File: src/rtl/uart_rx_pkg.sv
// Shared UART receive definitions: FSM state encodings, oversampling factor
// and a constant-evaluable clog2 used to size counters.
package uart_rx_pkg;

  localparam int OVERSAMPLE  = 16;
  localparam int NB_DATA_DEF = 8;

  localparam logic [1:0] ST_IDLE  = 2'd0;
  localparam logic [1:0] ST_START = 2'd1;
  localparam logic [1:0] ST_DATA  = 2'd2;
  localparam logic [1:0] ST_STOP  = 2'd3;

  function automatic int clog2(input int value);
    int r;
    r = 0;
    while ((1 << r) < value) r++;
    return r;
  endfunction

endpackage

File: src/rtl/uart_rx_sync_2ff.sv
// Two-flop synchronizer for asynchronous single-bit inputs; both stages
// reset to RESET_VAL so an idle-high line does not look like a start edge.
module sync_2ff #(
  parameter logic RESET_VAL = 1'b0
) (
  input  logic i_clk,
  input  logic i_reset,
  input  logic i_d,
  output logic o_q
);

  logic r_meta;
  logic r_sync;

  always_ff @(posedge i_clk) begin
    if (i_reset) begin
      r_meta <= RESET_VAL;
      r_sync <= RESET_VAL;
    end else begin
      r_meta <= i_d;
      r_sync <= r_meta;
    end
  end

  assign o_q = r_sync;

endmodule

File: src/rtl/uart_rx.sv
// 16x oversampling UART receiver: centre-samples start, data (LSB first) and
// stop bits, emitting a one-cycle done pulse with framing-error status.
module uart_rx
  import uart_rx_pkg::*;
#(
  parameter int NB_DATA = NB_DATA_DEF,
  parameter int SB_TICK = OVERSAMPLE
) (
  input  logic               i_clk,
  input  logic               i_reset,
  input  logic               i_tick,
  input  logic               i_rx,
  output logic [NB_DATA-1:0] o_rx_data,
  output logic               o_rx_done,
  output logic               o_frame_err,
  output logic [1:0]         o_dbg_state
);

  // One tick counter serves all states, so it must be wide enough for STOP.
  localparam int TW_STOP = clog2(SB_TICK);
  localparam int TW      = (TW_STOP > 4) ? TW_STOP : 4;
  localparam int BW      = (clog2(NB_DATA) > 0) ? clog2(NB_DATA) : 1;

  localparam logic [TW-1:0] TICK_MID  = TW'(OVERSAMPLE / 2 - 1);
  localparam logic [TW-1:0] TICK_LAST = TW'(OVERSAMPLE - 1);
  localparam logic [TW-1:0] STOP_LAST = TW'(SB_TICK - 1);
  localparam logic [BW-1:0] BIT_LAST  = BW'(NB_DATA - 1);

  logic               w_rx_s;
  logic [1:0]         r_state;
  logic               r_armed;
  logic [TW-1:0]      r_tick_cnt;
  logic [BW-1:0]      r_bit_cnt;
  logic [NB_DATA-1:0] r_shift;
  logic [NB_DATA-1:0] r_data;
  logic               r_done;
  logic               r_ferr;

  sync_2ff #(.RESET_VAL(1'b1)) u_rx_sync (
    .i_clk   (i_clk),
    .i_reset (i_reset),
    .i_d     (i_rx),
    .o_q     (w_rx_s)
  );

  always_ff @(posedge i_clk) begin
    if (i_reset) begin
      r_state    <= ST_IDLE;
      r_armed    <= 1'b1;
      r_tick_cnt <= '0;
      r_bit_cnt  <= '0;
      r_shift    <= '0;
      r_data     <= '0;
      r_done     <= 1'b0;
      r_ferr     <= 1'b0;
    end else begin
      r_done <= 1'b0;
      case (r_state)
        // A break leaves armed cleared, so the line must go high before
        // another start edge is accepted.
        ST_IDLE: begin
          if (w_rx_s) begin
            r_armed <= 1'b1;
          end else if (r_armed) begin
            r_state    <= ST_START;
            r_tick_cnt <= '0;
          end
        end
        ST_START: if (i_tick) begin
          if (r_tick_cnt == TICK_MID) begin
            r_tick_cnt <= '0;
            r_bit_cnt  <= '0;
            r_state    <= w_rx_s ? ST_IDLE : ST_DATA;
          end else begin
            r_tick_cnt <= r_tick_cnt + TW'(1);
          end
        end
        ST_DATA: if (i_tick) begin
          if (r_tick_cnt == TICK_LAST) begin
            r_shift    <= {w_rx_s, r_shift[NB_DATA-1:1]};
            r_tick_cnt <= '0;
            if (r_bit_cnt == BIT_LAST) r_state <= ST_STOP;
            else                       r_bit_cnt <= r_bit_cnt + BW'(1);
          end else begin
            r_tick_cnt <= r_tick_cnt + TW'(1);
          end
        end
        ST_STOP: if (i_tick) begin
          if (r_tick_cnt == STOP_LAST) begin
            r_data     <= r_shift;
            r_ferr     <= ~w_rx_s;
            r_done     <= 1'b1;
            r_tick_cnt <= '0;
            r_state    <= ST_IDLE;
            if (!w_rx_s) r_armed <= 1'b0;
          end else begin
            r_tick_cnt <= r_tick_cnt + TW'(1);
          end
        end
        default: r_state <= ST_IDLE;
      endcase
    end
  end

  assign o_rx_data   = r_data;
  assign o_rx_done   = r_done;
  assign o_frame_err = r_ferr;
  assign o_dbg_state = r_state;

endmodule

File: config.mk
export PLATFORM = ihp-sg13g2
export DESIGN_NAME = uart_rx
export DESIGN_NICKNAME = d
export VERILOG_FILES = /design/src/rtl/uart_rx_pkg.sv /design/src/rtl/uart_rx_sync_2ff.sv /design/src/rtl/uart_rx.sv
export SDC_FILE = /design/constraint.sdc
export NUM_CORES = 1
export LEC_CHECK = 0
export BUFFER_PORTS_ARGS = -buffer_cell sg13g2_buf_4
export CORE_MARGIN = 30
export CORE_UTILIZATION = 64
export CTS_BUF_LIST = sg13g2_buf_4 sg13g2_buf_8
export DETAILED_ROUTE_END_ITERATION = 8
export PLACE_DENSITY = 0.95
export SYNTH_ARGS = -nofsm -noshare
export SYNTH_HDL_FRONTEND = slang
export SYNTH_SLANG_ARGS = --single-unit
export TNS_END_PERCENT = 10
File: constraint.sdc
create_clock -name i_clk -period 2.4 [get_ports i_clk]
set_input_delay 0.36 -clock i_clk [delete_from_list [all_inputs] [get_ports i_clk]]
set_output_delay 0.36 -clock i_clk [all_outputs]
set_load 0.02 [all_outputs]
---- Word level (Yosys, flattened, before mapping) ----
Cells that the tools add are included.
Widths: inputs -> output; s select.
storage, ports and cells
  output and inout port bits .............. 12
  flip-flop bits (word level) ............. 30
  word-level logic and storage cells ...... 75
operators by class
  reduce and logical (&&, ||, !) cells .... 11
  add/subtract/negate cells ............... 2
  bitwise logic cells ..................... 3
  equality and inequality tests ........... 19
  muxes and demuxes ....................... 30
operator list
  operator             count
  $mux 4               6
  $ne 2x2->1 const B   11
  $mux 2               10
  $mux 3               5
  $pmux 4 s3           1
  $reduce_and 9->1     1
  $pmux 2 s4           1
  $pmux 3 s2           1
  $reduce_and 3->1     2
  $reduce_and 6->1     1
  $mux 1               5
  $reduce_and 5->1     1
  $add 4x1->4 const B  1
  $eq 2x2->1 const B   2
  $eq 4x3->1 const B   1
  $eq 4x4->1 const B   1
  $ne 2x1->1 const B   2
  $reduce_and 4->1     1
  $reduce_bool 2->1    2
  $add 3x1->3 const B  1
  $eq 3x3->1 const B   1
  $not 1->1            3
  $reduce_or 3->1      1
  $eq 2x1->1 const B   1
  3 further kinds      3

---- Longest topological paths before layout ----
Gate-level depths: netlist of run 1.
  word-level depth ........................ 5
  depth in mapped cells ................... 7
  mapped depth without buffers ............ 5

---- By module ----
From an unflattened synthesis of run 1, not the netlist that was laid out.
second synthesis, totals
  cells, all modules ...................... 156
  area total of the unflattened synthesis .. 2572.8 sq um
modules (own cells, without submodules)
  module    cells an instance  area an instance (sq um)  times used
  uart_rx   151                2449.4                    1
  sync_2ff  5                  123.4                     1

---- Worst setup path after synthesis of run 1 ----
Ideal clock, no wire load.
  path kind ............................... input-to-reg
  start ................................... in i_tick
  end ..................................... reg r_ferr (netlist: o_frame_err)
  path buffers ............................ 2
  setup slack ............................. 1.303 ns
  arrival time ............................ 0.973 ns
  stages .................................. 6
  cells stage by stage .................... and4_1 > buf_8 > nand4_1 > buf_4 > a21oi_1 > nor2_1
between the ends
  longest elaborated chain between the ends .. 1
RTL lines
  element                     line           source
  start, declared             uart_rx.sv:11  input logic i_tick,
  $reduce_and 3->1 (no line)  -
  end signal, assigned        uart_rx.sv:91  r_ferr <= ~w_rx_s;
  end, declared               uart_rx.sv:37  logic r_ferr;
No other way between the ends.
A chain may end at the register's enable or synchronous reset.

---- Worst setup path after layout of run 1 ----
  start ................................... reg r_state[0] (netlist: o_dbg_state[0])
  end ..................................... reg r_ferr (netlist: o_frame_err)
between the ends
  longest elaborated chain between the ends .. 2
RTL lines
  element                     line           source
  start, declared             uart_rx.sv:30  logic [1:0] r_state;
  start signal, assigned      uart_rx.sv:73  r_state <= w_rx_s ? ST_IDLE : ST_DATA;
  $eq 2x2->1                  uart_rx.sv:58  case (r_state)
  $reduce_and 3->1 (no line)  -
No other way between the ends.

==> results of run 1 <==
## state kept, by name (all words and copies together) (netlist names)
name / cells
u_rx_sync.r_meta: 1
o_frame_err: 1
o_rx_data: 8
r_tick_cnt: 4
o_rx_done: 1
r_armed: 1
r_bit_cnt: 3
r_shift: 8
o_dbg_state: 2
u_rx_sync.o_q: 1
## metrics by stage
step           utilization  hold slack [ns]  std cells  area (um2)  power [mW]
6_report             0.816            0.295        212        3150       0.960
5_1_grt              0.816            0.295        212        3150       0.986
3_5_place_dp         0.780            0.282        201        3010       0.709
4_1_cts              0.816            0.294        212        3150       0.961
3_3_place_gp         0.780            0.270        201        3010       0.708
2_1_floorplan            -            0.262        186        2870       0.701
## power by group
part           switching (mW)  internal (mW)
sequential            0.00198          0.674
combinational          0.0189        0.00946
clock                   0.117          0.139
## path summary, 6_finish.rpt
kind                                        from  slack (ns)  depth (start not counted)       endpoint
worst min register to register  u_rx_sync.r_meta        0.29                          1  u_rx_sync.o_q
worst min-delay path            u_rx_sync.r_meta        0.29                          1  u_rx_sync.o_q
worst max register to register    o_dbg_state[0]        1.02                          6    o_frame_err
worst max-delay path              o_dbg_state[0]        1.02                          6    o_frame_err
## layout make-up
cell class,count,area (um2)
Timing Repair Buffer,25,290
Tie cell,30,218
Sequential cell,30,1470
Multi-Input combinational cell,113,1020
Clock inverter,2,10.9
Clock buffer,9,131
Fill cell,126,709
Inverter,3,16.3
## logic make-up (layout without fill, tap and decap cells)
| family | Yosys count | count (layout) | synth area share |
|---|---|---|---|
| AND/OR/NAND/NOR | 72 | 72 | 0.228 |
| flip-flops | 30 | 30 | 0.553 |
| other | 1 | 30 | 0.00273 |
| XOR/XNOR | 2 | 2 | 0.0109 |
| buffers and inverters | 13 | 39 | 0.0628 |
| multiplexers | 2 | 2 | 0.0150 |
| AO/OA/AOI/OAI | 37 | 37 | 0.128 |
## worst max-delay path, stage by stage, from the launching register on
cell      delay (ns)
dfrbpq_1        0.21
buf_1           0.18
buf_1           0.20
nand4_1         0.28
buf_1           0.20
a21oi_1         0.13
nor2_1          0.06
## metal layers
layer,vias up,global-route usage
Metal2,592,0.125
Metal4,0,0.00175
Metal3,76,0.0614
Metal1,627,-
Metal5,-,0
## cell usage in the layout, fill, tap and decap left out, drive strengths merged
cell    synthesis  final
tiehi           1     30
nor3            3      3
a22oi           1      1
nand4           2      2
nor2           12     12
a21o            1      1
xor2            2      2
buf            10     34
nor2b           3      3
nand2          36     36
inv             3      5
and2            2      2
a21oi          25     25
and3            1      1
nand3           5      5
nand2b          3      3
dfrbpq         30     30
mux2            2      2
o21ai          10     10
or2             2      2
and4            3      3
==> summary.txt, run 1 <==
Run status
  – Status: completed

Timing
  – FMAX: 725 MHz
  – Fin Clk Skew: 0.00401 ns
  – Rel. slew slack: 0.889
  – Unrepaired setup endpoints after global routing: no
  – Pins over their fanout limit: 0
  – Period utilization: 0.575
  – Sum Neg Setup Slack: 0 ns
  – # setup viols final: 0
  – Tightest Pin Transition: 0.278 ns
  – Fin. max-slew vios: 0
  – Endpoints failing hold: 0
  – Fin crit period: 1.38 ns
  – Setup ws final: 1.02 ns

Die
  – Core Area: 3860 um2
  – Initial Utilization: 0.689
  – I/O pins: 16
  – Num rows: 16
  – # Taps: 0
  – DIE AREA: 15,500 um2
  – DIE WIDTH: 124 um
  – Die H: 124 um

Detailed routing
  – Wire length on Metal2: 2630 um
  – Metal4 wire length: 443 um
  – Via density: 6.11
  – DRC: 0
  – Routed Antenna Nets: 0
  – Top Layer Used: Metal4
  – Routed wire per std cell: 23.4 um
  – Vias: 1,295
  – Metal3 Wirelength: 1890 um
  – DRT Pass-1 Iters: 4
  – 1st-iter DRT viols: 123
  – Routed WL: 4960 um

Pwr
  – LEAKAGE: 66.5 nW
  – Pwr Density: 305 nW/um2
  – Maximum VDD drop: 0.00186 V

Clock tree
  – CTS sink count: 30
  – Setup Fix Bufs, Post-CTS: 0
  – CTS root buf: buf_4
  – Longest Clk Path Bufs: 2
  – CTS tree: built
  – Cts bufs inserted: 9
  – CTS H-tree depth: 3
  – Post-CTS Resized: 0
  – Hold buffer count at cts: 0
  – Clock Pin Slew Worst Setup and Hold Paths: 0.04 ns
  – Clock latency on the worst-skew pair: 0.21 ns

Final layout
  – Share of cells above drive strength 1: 0.142
  – Layout Nets: 216
  – ANT cells: 0
  – Area Overhead vs Synth: 18.5%

Yosys
  – Unique cell type count in the Yosys netlist: 26
  – Area leader, netlist: dfrbpq_1
  – Cells after synthesis: 157
  – Syn Area/Cell: 16.9 um2
  – Synthesized area: 2660 um2
  – Most frequent cell after synthesis: nand2_1
  – Register area share after synthesis: 0.553
  – Main synth FF type: dfrbpq_1
  – Synth warn: 1
  – Most frequent cells after synthesis: nand2_1 (36), dfrbpq_1 (30), a21oi_1 (25), nor2_1 (10), o21ai_1 (10)
  – Seq cells post-synth: 30
  – Synth top area cells: dfrbpq_1 (55%), nand2_1 (9.8%), a21oi_1 (8.5%)
  – Top cell type's share of synthesized area: 0.553

Global routing
  – First-pass GRT wire length: 7860 um
  – Antenna violations before repair: 0
  – Pin count of the biggest net entering global routing: 9
  – Vias in the first global route: 1,177
  – Gr ovfl total: 0
  – GRT Total Usage: 0.0452

Flow run
  – Max-Cap Viols: 0

Worst setup path
  – Crit-path max FO: 7
  – Crit Path Class: reg2reg
  – Crit path capture type: flip-flop
  – Worst EP required: 2.49 ns
  – Startpoint types: flip-flop
  – Crit path arrival time: 1.47 ns

Placement
  – DPL Wire Length: 3540 um
  – Placer Congestion: 0.508
  – PortBufs: 15
  – Post-Place Worst Slack: 0.910 ns

Hold path
  – Worst hold path type: reg2reg
(Power assumes the default switching activity.)
==> inputs of run 2 (changes only) <==
--- a/config.mk
+++ b/config.mk
@@ -7,10 +7,10 @@
 export LEC_CHECK = 0
 export BUFFER_PORTS_ARGS = -buffer_cell sg13g2_buf_4
 export CORE_MARGIN = 30
-export CORE_UTILIZATION = 64
+export CORE_UTILIZATION = 53
 export CTS_BUF_LIST = sg13g2_buf_4 sg13g2_buf_8
 export DETAILED_ROUTE_END_ITERATION = 8
-export PLACE_DENSITY = 0.95
+export PLACE_DENSITY = 0.87
 export SYNTH_ARGS = -nofsm -noshare
 export SYNTH_HDL_FRONTEND = slang
 export SYNTH_SLANG_ARGS = --single-unit
==> constraint.sdc (replaced) <==
create_clock -name i_clk -period 1.14 [get_ports i_clk]
set_input_delay 0.171 -clock i_clk [delete_from_list [all_inputs] [get_ports i_clk]]
set_output_delay 0.171 -clock i_clk [all_outputs]
set_load 0.02 [all_outputs]
==> run 2 against run 1 <==
Effect of this change:
- clock-buffer cell count is the same
- via count shrank 4.3%
- critical path depth shrank 1
- first-iteration DRC count shrank 14%
- sequential cell count is the same
- final area grew 2.5%
- cell count grew 4.2%
- non-clock buffer count grew 9
- combinational power grew 130%
- register-to-register slack lost 0.98 ns
- power grew 110%
- sequential power grew 110%
- highest routed layer unchanged
==> summary.txt, run 2 (synthesis results as in run 1) <==
Detailed routing
  – Via density: 5.61
  – 1st-iter DRT viols: 106
  – Metal4 wire length: 181 um
  – Top Layer Used: Metal4
  – Routed wire per std cell: 20.9 um
  – Routed Antenna Nets: 0
  – Routed WL: 4620 um
  – Wire length on Metal2: 2680 um
  – Vias: 1,239
  – Metal3 Wirelength: 1760 um
  – DRC: 0
  – DRT Pass-1 Iters: 4

Global routing
  – Gr ovfl total: 0
  – Pin count of the biggest net entering global routing: 9
  – GRT Total Usage: 0.0390
  – Vias in the first global route: 1,180
  – Antenna violations before repair: 0
  – First-pass GRT wire length: 7340 um

Pwr
  – Pwr Density: 625 nW/um2
  – LEAKAGE: 112 nW
  – Maximum VDD drop: 0.00433 V

Timing
  – Pins over their fanout limit: 0
  – Fin Clk Skew: 0.00529 ns
  – Endpoints failing hold: 0
  – Period utilization: 0.965
  – Rel. slew slack: 0.912
  – # setup viols final: 0
  – FMAX: 909 MHz
  – Fin crit period: 1.10 ns
  – Unrepaired setup endpoints after global routing: yes
  – Tightest Pin Transition: 0.219 ns
  – Fin. max-slew vios: 0

Worst setup path
  – Crit path capture type: flip-flop
  – Worst EP required: 1.21 ns
  – Crit-path max cell delay: 0.21 ns
  – Reg2reg start: r_armed
  – Startpoint types: flip-flop
  – R2r worst-path depth: 5
  – Crit Path Class: reg2reg
  – Crit-path max FO: 5
  – Crit path launch: r_armed
  – Crit path arrival time: 1.17 ns
  – Critical-path cell list: nor2b_2 -> mux2_2 -> and4_1 -> nand3_1 -> o21ai_1
  – Slowest CP cell: dfrbpq_1

Die
  – # Taps: 0
  – DIE WIDTH: 131 um
  – DIE AREA: 17,100 um2
  – Initial Utilization: 0.554
  – I/O pins: 16
  – Num rows: 18
  – Core Area: 4800 um2
  – Die H: 131 um

Final layout
  – Most frequent cells in the layout: nand2_1 (36), tiehi (30), dfrbpq_1 (29)
  – Layout Nets: 225
  – Commonest non-fill, non-tap cell in the layout: nand2_1
  – Share of cells above drive strength 1: 0.154
  – Area Overhead vs Synth: 21.4%
  – ANT cells: 0
  – Final non-filler cell area: 3230 um2
  – Fin util: 0.673

Placement
  – DPL Wire Length: 3720 um
  – Area after DPL: 3070 um2
  – Placer Congestion: 0.477
  – PortBufs: 15

Clock tree
  – Longest Clk Path Bufs: 2
  – CTS root buf: buf_4
  – CTS sink count: 30
  – Clock latency on the worst-skew pair: 0.22 ns
  – Cts bufs inserted: 9
  – CTS H-tree depth: 3
  – CTS tree: built
  – Clock Pin Slew Worst Setup and Hold Paths: 0.04 ns

Hold path
  – Hold_sp: i_rx
  – WHS Path Cells: 2
  – Worst hold path type: in2reg

Flow run
  – Max-Cap Viols: 0

Run status
  – Status: completed
==> run 2: cell count changes in the layout (fill, tap and decap cells not counted) <==
cell | previous run | this run
buf_1 | 10 | 16
buf_2 | 0 | 2
buf_4 | 24 | 25
dfrbpq_2 | 0 | 1
dfrbpq_1 | 30 | 29
==> run 2: final cells by class <==
cell class	instances	area [um2]
clock buffers	9	131
clock inverters	2	10.9
fillers	248	1570
inverters	3	16.3
multi-input cells	113	1020
flip-flops and latches	30	1470
tie cells	30	218
repair buffers	34	367
==> run 2: where the power goes <==
part           internal, mW  total (mW)  switching, mW
Clock                 0.293       0.535          0.242
Combinational        0.0224      0.0640         0.0415
Sequential             1.42        1.42        0.00202
Total                  1.73        2.02          0.285
==> run 2: timing repair <==
item	CTS	global route
gates resized for setup	0	2
endpoints found under the setup margin	0	3
hold buffers	0	0
setup buffers	0	2
==> run 2: through the flow <==
step / TNS (ns) / power (mW) / instances / hold slack, ns / setup WS [ns]
2_1_floorplan: 0 / 1.48 / 186 / 0.262 / 0.169
3_3_place_gp: 0 / 1.49 / 208 / 0.270 / 0.0847
3_5_place_dp: 0 / 1.50 / 208 / 0.275 / 0.0265
4_1_cts: 0 / 2.02 / 219 / 0.132 / 0.0294
5_1_grt: -0.0228 / 2.09 / 221 / 0.123 / -0.0228
6_report: 0 / 2.02 / 221 / 0.136 / 0.0395
==> run 2: per-layer routing <==
layer / up-vias / track usage
Metal4: 0 / 0
Metal5: - / 0
Metal1: 648 / -
Metal3: 30 / 0.0506
Metal2: 561 / 0.113
==> run 2: path summary, 6_finish.rpt <==
kind | end | slack [ns]
worst max-delay path | r_tick_cnt[3] | 0.04
worst max register to register | r_tick_cnt[3] | 0.04
worst min register to register | u_rx_sync.o_q | 0.28
worst min-delay path | u_rx_sync.r_meta | 0.14
==> run 2: worst max-delay path: cells and delay by family (launching register included) <==
kind,cells,cell delay [ns]
DFF,1,0.21
muxes,1,0.14
AOI/OAI and AO/OA,1,0.12
and+or+nand+nor,3,0.48
==> inputs of run 3 (changes only) <==
--- a/config.mk
+++ b/config.mk
@@ -11,6 +11,7 @@
 export CTS_BUF_LIST = sg13g2_buf_4 sg13g2_buf_8
 export DETAILED_ROUTE_END_ITERATION = 8
 export PLACE_DENSITY = 0.87
+export RECOVER_POWER = 100
 export SYNTH_ARGS = -nofsm -noshare
 export SYNTH_HDL_FRONTEND = slang
 export SYNTH_SLANG_ARGS = --single-unit
==> run 3 against run 2 <==
Effect of this change:
- critical path depth stayed put
- die area stayed put
- clock skew hardly changed
- routed wire length is 0.43% lower
- power hardly changed
- combinational power is 2% lower
- register-to-register slack hardly changed
- via count is 0.24% higher
- critical endpoint unchanged
- largest cell class unchanged
==> summary.txt, run 3 (synthesis results as in run 1) <==
Timing
  – Fin. max-slew vios: 0
  – Endpoints failing hold: 0
  – Fin Clk Skew: 0.00567 ns
  – # setup viols final: 0
  – Fin crit period: 1.10 ns
  – Unrepaired setup endpoints after global routing: yes
  – Period utilization: 0.962
  – Setup ws final: 0.0433 ns
  – Smallest hold slack: 0.136 ns
  – FMAX: 912 MHz
  – Rel. slew slack: 0.912
  – Tightest Pin Transition: 0.220 ns
  – Pins over their fanout limit: 0
  – Sum Neg Setup Slack: 0 ns

Clock tree
  – CTS sink count: 30
  – Cts bufs inserted: 9
  – CTS H-tree depth: 3
  – Hold buffer count at cts: 0
  – Clock Pin Slew Worst Setup and Hold Paths: 0.04 ns
  – Longest Clk Path Bufs: 2
  – CTS tree: built
  – CTS root buf: buf_4
  – Clock latency on the worst-skew pair: 0.22 ns

Global routing
  – Vias in the first global route: 1,180
  – Pin count of the biggest net entering global routing: 9
  – Antenna violations before repair: 0
  – GRT Total Usage: 0.0390
  – First-pass GRT wire length: 7340 um
  – Gr ovfl total: 0

Die
  – DIE WIDTH: 131 um
  – DIE AREA: 17,100 um2
  – Initial Utilization: 0.554
  – Die H: 131 um
  – I/O pins: 16
  – Core Area: 4800 um2
  – Num rows: 18
  – # Taps: 0

Detailed routing
  – Routed WL: 4600 um
  – 1st-iter DRT viols: 121
  – Vias: 1,242
  – Routed Antenna Nets: 0
  – DRT Pass-1 Iters: 4
  – Via density: 5.62
  – DRC: 0
  – Routed wire per std cell: 20.8 um

Hold path
  – Worst hold path type: in2reg

Pwr
  – Sequential share of power: 0.704
  – LEAKAGE: 113 nW
  – Maximum VDD drop: 0.00404 V
  – Comb pwr share: 0.031
  – Switch share: 0.141
  – Net switching power: 285 uW
  – Internal power: 1.73 mW
  – Clock share of power: 0.265
  – Pwr Density: 641 nW/um2
  – Total chip power: 2.02 mW

Placement
  – PortBufs: 15
  – Area after DPL: 3070 um2
  – Post-placement cell count: 208
  – Post-Place Worst Slack: 0.0265 ns
  – Placer Congestion: 0.477
  – DPL Wire Length: 3720 um

Run status
  – Status: completed

Worst setup path
  – Startpoint types: flip-flop
  – Crit-path max cell delay: 0.21 ns
  – Crit-path max FO: 5
  – Worst EP required: 1.21 ns
  – Critical-path cell list: nor2b_2 -> mux2_2 -> and4_1 -> nand3_1 -> o21ai_1
  – Crit path capture type: flip-flop
  – Crit path arrival time: 1.17 ns
  – Crit Path Class: reg2reg
  – Slowest CP cell: dfrbpq_1

Final layout
  – Area Overhead vs Synth: 18.4%
  – Share of cells above drive strength 1: 0.104
  – Fin cells: 221
  – Commonest non-fill, non-tap cell in the layout: nand2_1
  – Layout Nets: 225
  – Fin util: 0.656
  – ANT cells: 0
  – Final non-filler cell area: 3150 um2
  – Most frequent cells in the layout: nand2_1 (36), tiehi (30), dfrbpq_1 (29)

Flow run
  – Max-Cap Viols: 0
## run 3: cell count changes in the layout (fill, tap and decap cells not counted)
cell,previous run,this run
buf_1,16,27
buf_4,25,14
## run 3: cell type report
cell class	count	area (um2)
fill	259	1650
inverter	3	16.3
clock buffer	9	131
clock inverter	2	10.9
tie	30	218
sequential	30	1470
multi-input combinational	113	1020
timing repair buffer	34	287
## run 3: timing repair
item                                    4_1_cts  5_1_grt
setup buffers                                 0        2
gates resized for setup                       0        2
endpoints found under the setup margin        0        3
## run 3: worst max-delay path, delay by kind of cell (launching register included)
family,cells,cell delay [ns]
AO/OA/AOI/OAI,1,0.12
flip-flops,1,0.21
multiplexers,1,0.14
AND/OR/NAND/NOR,3,0.48
## run 3: final timing paths
path / startpoint / to / slack, ns / cells past startpoint
max: r_armed / r_tick_cnt[3] / 0.04 / 5
min: i_rx / u_rx_sync.r_meta / 0.14 / 2
max reg2reg: r_armed / r_tick_cnt[3] / 0.04 / 5
min reg2reg: u_rx_sync.r_meta / u_rx_sync.o_q / 0.28 / 1
## run 3: power by group through the flow
stage                     registers [mW]  clock network [mW]  logic, mW
final                               1.42               0.535     0.0626
after global routing                1.42               0.594     0.0713
after CTS                           1.42               0.544     0.0600
after detailed placement            1.44                   0     0.0598
after global placement              1.44                   0     0.0565
after floorplan                     1.44                   0     0.0378
## run 3: layer usage
metal / wire length (um) / vias up / GRT usage
Metal4: 224 / 0 / 0
Metal2: 2630 / 554 / 0.113
Metal1: - / 648 / -
Metal5: 0 / - / 0
Metal3: 1740 / 40 / 0.0506
